`src/rtl/pmu_pkg.sv`:
```
// Shared PMU constants: default counter geometry and the write-address width helper,
// also used by the quota stage.
package pmu_pkg;

  localparam int REG_WIDTH  = 32;
  localparam int N_COUNTERS = 9;

  // Never narrower than one bit, so a single-counter bank still has an address port.
  function automatic int pmu_addr_w(input int n);
    return (n > 1) ? $clog2(n) : 1;
  endfunction

  localparam int ADDR_W = pmu_addr_w(N_COUNTERS);

endpackage

```
`src/rtl/pmu_counter_cell.sv`:
```
// One wrap-around event counter with software preset and a sticky overflow flag.
// Priority: soft reset, then write, then increment, then hold.
module pmu_counter_cell
  import pmu_pkg::*;
#(
  parameter int W = REG_WIDTH
) (
  input  logic         clk_i,
  input  logic         rst_i,
  input  logic         softrst_i,
  input  logic         inc_i,
  input  logic         wr_i,
  input  logic [W-1:0] wdata_i,
  input  logic         ovf_clr_i,
  output logic [W-1:0] value_o,
  output logic         ovf_o
);

  localparam logic [W-1:0] ONE = W'(1);

  logic [W-1:0] value_q, value_d;
  logic         ovf_q, ovf_d;
  logic         wrap;

  always_comb begin
    wrap    = 1'b0;
    value_d = value_q;
    ovf_d   = ovf_q;
    if (softrst_i) begin
      value_d = '0;
      ovf_d   = 1'b0;
    end else begin
      if (wr_i) begin
        value_d = wdata_i;
      end else if (inc_i) begin
        value_d = value_q + ONE;
        wrap    = (value_q == '1);
      end
      // A wrap in the same cycle as a clear keeps the flag set.
      if (wrap) begin
        ovf_d = 1'b1;
      end else if (ovf_clr_i) begin
        ovf_d = 1'b0;
      end
    end
  end

  always_ff @(posedge clk_i or posedge rst_i) begin
    if (rst_i) begin
      value_q <= '0;
      ovf_q   <= 1'b0;
    end else begin
      value_q <= value_d;
      ovf_q   <= ovf_d;
    end
  end

  assign value_o = value_q;
  assign ovf_o   = ovf_q;

endmodule

```
`src/rtl/pmu_event_counters.sv`:
```
// PMU event-counter bank: registers event strobes, counts them in parallel counters,
// and raises a masked interrupt from the sticky overflow flags.
module pmu_event_counters
  import pmu_pkg::*;
#(
  parameter  int REG_WIDTH  = pmu_pkg::REG_WIDTH,
  parameter  int N_COUNTERS = pmu_pkg::N_COUNTERS,
  localparam int ADDR_W     = pmu_addr_w(N_COUNTERS)
) (
  input  logic                  clk_i,
  input  logic                  rst_i,
  input  logic                  softrst_i,
  input  logic                  en_i,
  input  logic [N_COUNTERS-1:0] events_i,
  input  logic                  we_i,
  input  logic [ADDR_W-1:0]     waddr_i,
  input  logic [REG_WIDTH-1:0]  wdata_i,
  input  logic [N_COUNTERS-1:0] ovf_clr_i,
  input  logic [N_COUNTERS-1:0] ovf_mask_i,
  output logic [REG_WIDTH-1:0]  counter_value_o [0:N_COUNTERS-1],
  output logic [N_COUNTERS-1:0] overflow_o,
  output logic                  intr_overflow_o
);

  logic [N_COUNTERS-1:0] ev_q;
  logic [N_COUNTERS-1:0] wr_sel;
  logic [N_COUNTERS-1:0] inc;
  logic                  intr_q;

  always_ff @(posedge clk_i or posedge rst_i) begin
    if (rst_i) begin
      ev_q <= '0;
    end else if (softrst_i) begin
      ev_q <= '0;
    end else begin
      ev_q <= events_i;
    end
  end

  // Addresses at or above N_COUNTERS match no cell, so such writes are dropped.
  for (genvar n = 0; n < N_COUNTERS; n++) begin : g_cell
    assign wr_sel[n] = we_i && (waddr_i == ADDR_W'(n));
    assign inc[n]    = en_i && ev_q[n];

    pmu_counter_cell #(
      .W(REG_WIDTH)
    ) u_cell (
      .clk_i     (clk_i),
      .rst_i     (rst_i),
      .softrst_i (softrst_i),
      .inc_i     (inc[n]),
      .wr_i      (wr_sel[n]),
      .wdata_i   (wdata_i),
      .ovf_clr_i (ovf_clr_i[n]),
      .value_o   (counter_value_o[n]),
      .ovf_o     (overflow_o[n])
    );
  end

  // Registered from the current flags, so the interrupt trails the flag by one edge.
  always_ff @(posedge clk_i or posedge rst_i) begin
    if (rst_i) begin
      intr_q <= 1'b0;
    end else if (softrst_i) begin
      intr_q <= 1'b0;
    end else begin
      intr_q <= |(overflow_o & ovf_mask_i);
    end
  end

  assign intr_overflow_o = intr_q;

endmodule

```
`config.mk`:
```
export PLATFORM = asap7
export DESIGN_NAME = pmu_event_counters
export DESIGN_NICKNAME = d
export VERILOG_FILES = /design/src/rtl/pmu_pkg.sv /design/src/rtl/pmu_counter_cell.sv /design/src/rtl/pmu_event_counters.sv
export SDC_FILE = /design/constraint.sdc
export NUM_CORES = 1
export LEC_CHECK = 0
export BUFFER_PORTS_ARGS = -buffer_cell BUFx2_ASAP7_75t_R
export CAP_MARGIN = 0
export CORE_MARGIN = 1.5
export CORE_UTILIZATION = 63
export CORNER = TC
export DETAILED_ROUTE_END_ITERATION = 8
export PLACE_DENSITY_LB_ADDON = 0.2
export SYNTH_ARGS = -nofsm -noshare
export SYNTH_HDL_FRONTEND = slang
export SYNTH_SLANG_ARGS = --single-unit
```
`constraint.sdc`:
```
# times in ps, capacitances in fF
create_clock -name clk_i -period 2830 [get_ports clk_i]
set_input_delay 566 -clock clk_i [delete_from_list [all_inputs] [get_ports clk_i]]
set_output_delay 566 -clock clk_i [all_outputs]
set_load 5 [all_outputs]
```
After elaboration in Yosys (flattened, before gate mapping)

Index checks and enable logic that the tools add are counted.

Input port bits: 68
Word-level logic and storage cells: 168
Output and inout port bits: 298
Register bits: 307

Mux-type cells: 83
Eq/ne operators: 17
Bitwise operators: 1
$add $sub $neg: 9
Reductions and logical operators: 38

Operator list:

| cell                  | count |
|---|---|
| $mux 32               | 27 |
| $add 32x1->32 const B | 9 |
| $eq 32x32->1 const B  | 9 |
| $mux 1                | 55 |
| $reduce_bool 3->1     | 18 |
| $logic_and 1x1->1     | 18 |
| $eq 4x3->1 const B    | 4 |
| $and 9x9->9           | 1 |
| $mux 9                | 1 |
| $reduce_or 9->1       | 1 |
| $eq 4x2->1 const B    | 2 |
| $eq 4x1->1 const B    | 1 |
| $eq 4x4->1 const B    | 1 |
| $logic_not 4->1       | 1 |

Longest topological paths before layout

Word-level depth: 6
Gate-level depth with buffers: 10
Gate-level depth less buffers: 6

Cells and area by module

A second synthesis with hierarchy kept.

Cell total of the unflattened synthesis: 2485
Area, all modules: 317.829 um2

By module, submodules not included:

| module             | cells each | area each (um2) | seq. area each (um2) | times used |
|---|---|---|---|---|
| pmu_counter_cell   | 269        | 34.409          | 12.510               | 9 |
| pmu_event_counters | 64         | 8.150           | 3.791                | 1 |

Worst setup path before layout

OpenSTA, ideal clock, no wires.

Path type: input -> register
From: in en_i
To: reg g_cell[0].u_cell.value_q[6]
Arrival: 820.6 ps
Buffers on the path: 5
Library setup time: 28.6 ps
Data required time: 2801.4 ps
Setup slack: 1980.8 ps
Cell stages on the path: 10
Path through: BUFx3 INVx1 BUFx2 OR2x2 BUFx2 BUFx2 BUFx2 OA21x2 OR3x1 AOI21x1

Longest elaborated chain between the ends: 2

RTL lines:

| item                               | RTL line                 | RTL |
|---|---|---|
| start, declared                    | pmu_event_counters.sv:13 | `input logic en_i,` |
| $logic_and 1x1->1                  | pmu_event_counters.sv:43 | `assign inc[n] = en_i && ev_q[n];` |
| $reduce_bool 3->1 (no source line) | n/a                      |  |
| end signal, assigned               | pmu_counter_cell.sv:53   | `value_q <= value_d;` |
| end, declared                      | pmu_counter_cell.sv:21   | `logic [W-1:0] value_q, value_d;` |

No other way between the ends.
A chain may end at the register's enable or synchronous reset.

Final worst setup path

From: in softrst_i
To: reg g_cell[3].u_cell.value_q[20]

Longest elaborated chain between the ends: 1
Elaborated cells on any way between the ends: 2
Classes of those cells: mux (1); reduce/logical (1)

RTL lines:

| item                                                                 | RTL line                 | RTL |
|---|---|---|
| start, declared                                                      | pmu_event_counters.sv:12 | `input logic softrst_i,` |
| $reduce_bool 3->1 (no source line) / $mux 32 (equally long branches) | n/a                      |  |
| end signal, assigned                                                 | pmu_counter_cell.sv:53   |  |
| end, declared                                                        | pmu_counter_cell.sv:21   |  |

Several ways; a longest one is shown, not always the timed one.

==> flow_summary.json <==
{
  "n_antenna_cell": 0,
  "ios": 366,
  "grt_usage_pct": 17.7,
  "p_sw_w": 0.0000786,
  "cp.arrival_ps": 1004,
  "synth-simple-area-share_pct": 25.0,
  "fillerInstances": 2554,
  "drtAntennaViolNets": 0,
  "hold_class": "reg2reg",
  "routed_wl_mm": 9.60,
  "synthXorXnorAreaFrac_pct": 5.19,
  "hold_buffers": 0,
  "cp.required_ps": 2908,
  "num_rows": 80,
  "drt-m2-wl_mm": 2.62,
  "clockPowerShare_pct": 45.9,
  "htreeDepth": 1,
  "final_util_pct": 72.8,
  "synth_comb_area_leader": "simple AND/OR/NAND/NOR gates",
  "cts_setup_buffers": 0,
  "numCtsBuffers": 19,
  "hpwl_mm": 6.73,
  "via_count": 27501,
  "syn_area_um2": 304,
  "clock_skew_ps": 9.42,
  "swShare_pct": 35.9,
  "grt_util_m2_pct": 40.0,
  "drv_cap": 0,
  "synth_ff_type": "DFFASRHQNx1",
  "drive_gt1_share_pct": 29.4,
  "die_w_um": 24.9,
  "clkLatencyLatePin_ps": 90,
  "power_w": 0.000219,
  "yosysMostFrequentCell": "INVx1",
  "first_pass_iters": 4,
  "synthDistinctLibCells": 34,
  "grt.overflow.total": 0,
  "p_leak_nw": 287,
  "yosysWarnings": 1,
  "synth-compound-area-share_pct": 22.3,
  "path_max_fanout": 34,
  "drt-initial-drc-count": 1034,
  "synth.top_cells.by_count": "INVx1, DFFASRHQNx1, AO21x1",
  "fmax_ghz": 1.08,
  "pre_cts_ws_ps": 1834,
  "via_per_inst": 8.95,
  "ys_seq_area_share_pct": 38.3,
  "cts_tree": "built",
  "synthTopCellsByArea": "DFFASRHQNx1, AO21x1, OR3x1, XNOR2x2, INVx1",
  "initial_core_util_pct": 64.1,
  "grt_max_degree": 109,
  "route.m3.wl_mm": 4.55,
  "die_height_um": 24.9,
  "finalSetupViolCount": 0,
  "syn_to_final_growth_pct": 13.5,
  "crit_type": "in2reg",
  "sequentialPowerShare_pct": 35.9,
  "rsz0062_at_grt": "false",
  "async_flop_share_pct": 100,
  "period_needed_ps": 927,
  "cp-start-kind": "input pin",
  "ctsLongestPathBuffers": 3,
  "cp-end-kind": "flop",
  "m4_wirelength_mm": 1.96,
  "netlist_instances": 2366,
  "post_drt_wl_per_cell_um": 3.13,
  "dieArea_um2": 622,
  "core-area_um2": 474,
  "seq_area_um2": 116,
  "grt_pass1_wl_mm": 13.8,
  "drc_errors": 0,
  "fin_ws_ps": 1904,
  "pwr-share-comb_pct": 18.3,
  "use_m3_pct": 35.5,
  "hold_viol_final": 0,
  "fin_setup_tns_ps": 0,
  "cts_resized": 0,
  "grtUsagem4_pct": 7.25,
  "status": "completed",
  "synth_top_area_share_pct": 38.3,
  "ir_drop_uv": 725,
  "worst_pin_slew_ps": 268,
  "ys_seq_elements": 307,
  "place_congestion": 0.623,
  "synth_area_leader_cell": "DFFASRHQNx1",
  "internal_power_w": 0.000140,
  "cellPowerDensity_nw_per_um2": 635,
  "fin_nets": 2970,
  "slew_viol_final": 0,
  "top_usage_layer": "M2",
  "fin_crit_sh_pct": 32.7,
  "synth.avg_cell_area_um2": 0.128,
  "clkTransAtPathRegs_ps": 17,
  "grt_pass1_vias": 22846,
  "whs_ps": 61.3,
  "cts-root-buf": "BUFx8",
  "relSlewSlack_pct": 16.2,
  "multiInputGateArea_um2": 159,
  "io_buffers": 365,
  "cts_sinks": 307,
  "synth_fa_ha_area_share_pct": 0
}
[area by class of cell]
type | instances | area share (%)
repair buffers | 380 | 8.16
well taps | 160 | 1.35
multi-input cells | 1543 | 46.3
flip-flops and latches | 307 | 33.8
clock inverters | 3 | 0.110
clock buffers | 29 | 2.06
tie cells | 307 | 3.90
inverters | 344 | 4.39
[layer usage]
| layer | part of all wire, % | up-vias |
|---|---|---|
| M1 | - | 9121 |
| M5 | 4.6 | 10 |
| M3 | 47 | 3400 |
| M2 | 27 | 14531 |
| M7 | 0 | - |
| M6 | 0.26 | 0 |
| M4 | 20 | 439 |
[registers in the layout, indices dropped and copies added (netlist names)]
signal                 flops
g_cell.u_cell.value_o    288
ev_q                       9
g_cell.u_cell.ovf_o        9
intr_overflow_o            1
[final timing paths]
check	depth (start not counted)	slack, ps	start	end
min in group asynchronous	2	488	rst_i	g_cell[5].u_cell.value_o[18]
hold reg to reg	1	61	g_cell[0].u_cell.value_o[28]	g_cell[0].u_cell.value_o[28]
setup reg to reg	6	2411	g_cell[1].u_cell.value_o[0]	g_cell[1].u_cell.value_o[23]
max in group asynchronous	4	2036	rst_i	g_cell[6].u_cell.value_o[8]
hold / removal	1	61	g_cell[0].u_cell.value_o[28]	g_cell[0].u_cell.value_o[28]
setup / recovery	7	1904	softrst_i	g_cell[3].u_cell.value_o[20]
[placed cells by master, fill, tap and decap left out, types with 7 or more instances in the layout]
cell / netlist / routed
BUFx2: 164 / 368
INVx1: 344 / 342
DFFASRHQNx1: 307 / 307
TIEHIx1: 1 / 307
AO21x1: 200 / 200
OR3x1: 178 / 178
OR4x1: 118 / 118
AO32x1: 104 / 104
NOR2x1: 97 / 97
OA211x2: 96 / 96
XNOR2x2: 95 / 95
OA21x2: 93 / 93
NAND2x1: 90 / 90
AND2x2: 80 / 80
AND3x1: 77 / 77
OR2x2: 75 / 75
OR5x1: 63 / 63
OAI21x1: 63 / 63
AO22x1: 35 / 35
AND4x1: 21 / 21
BUFx16f: 0 / 16
BUFx3: 5 / 13
AOI21x1: 11 / 11
AND5x1: 10 / 10
AO221x1: 9 / 9
OAI22x1: 7 / 7
[power groups by stage]
stage               clock [W]  combinational [W]  sequential (W)
CTS                 0.0000997          0.0000392       0.0000785
global placement            0          0.0000388       0.0000802
detailed placement          0          0.0000392       0.0000803
floorplan                   0          0.0000301       0.0000797
finish               0.000100          0.0000400       0.0000785
global route         0.000104          0.0000412       0.0000785
[cells by family (layout without fill, tap and decap cells)]
| logic type | count (synthesis) | after routing |
|---|---|---|
| xor+xnor | 98 | 98 |
| compound gates | 629 | 629 |
| other cells | 1 | 307 |
| simple gates | 816 | 816 |
| buf+inv | 515 | 756 |
| flops | 307 | 307 |
[critical path: stages]
cell     delay [ps]
BUFx3            31
BUFx3            66
BUFx3            91
NOR2x1          106
OA211x2          77
OA21x2           26
AO21x1           22
[stage by stage]
stage                     instance area [um2]  instances
after CTS                                 345       3073
after global routing                      345       3073
final                                     345       3073
after floorplan                           317       2672
after detailed placement                  337       3041
after global placement                    337       3041
Note: power is estimated with default switching activity, not from simulation.
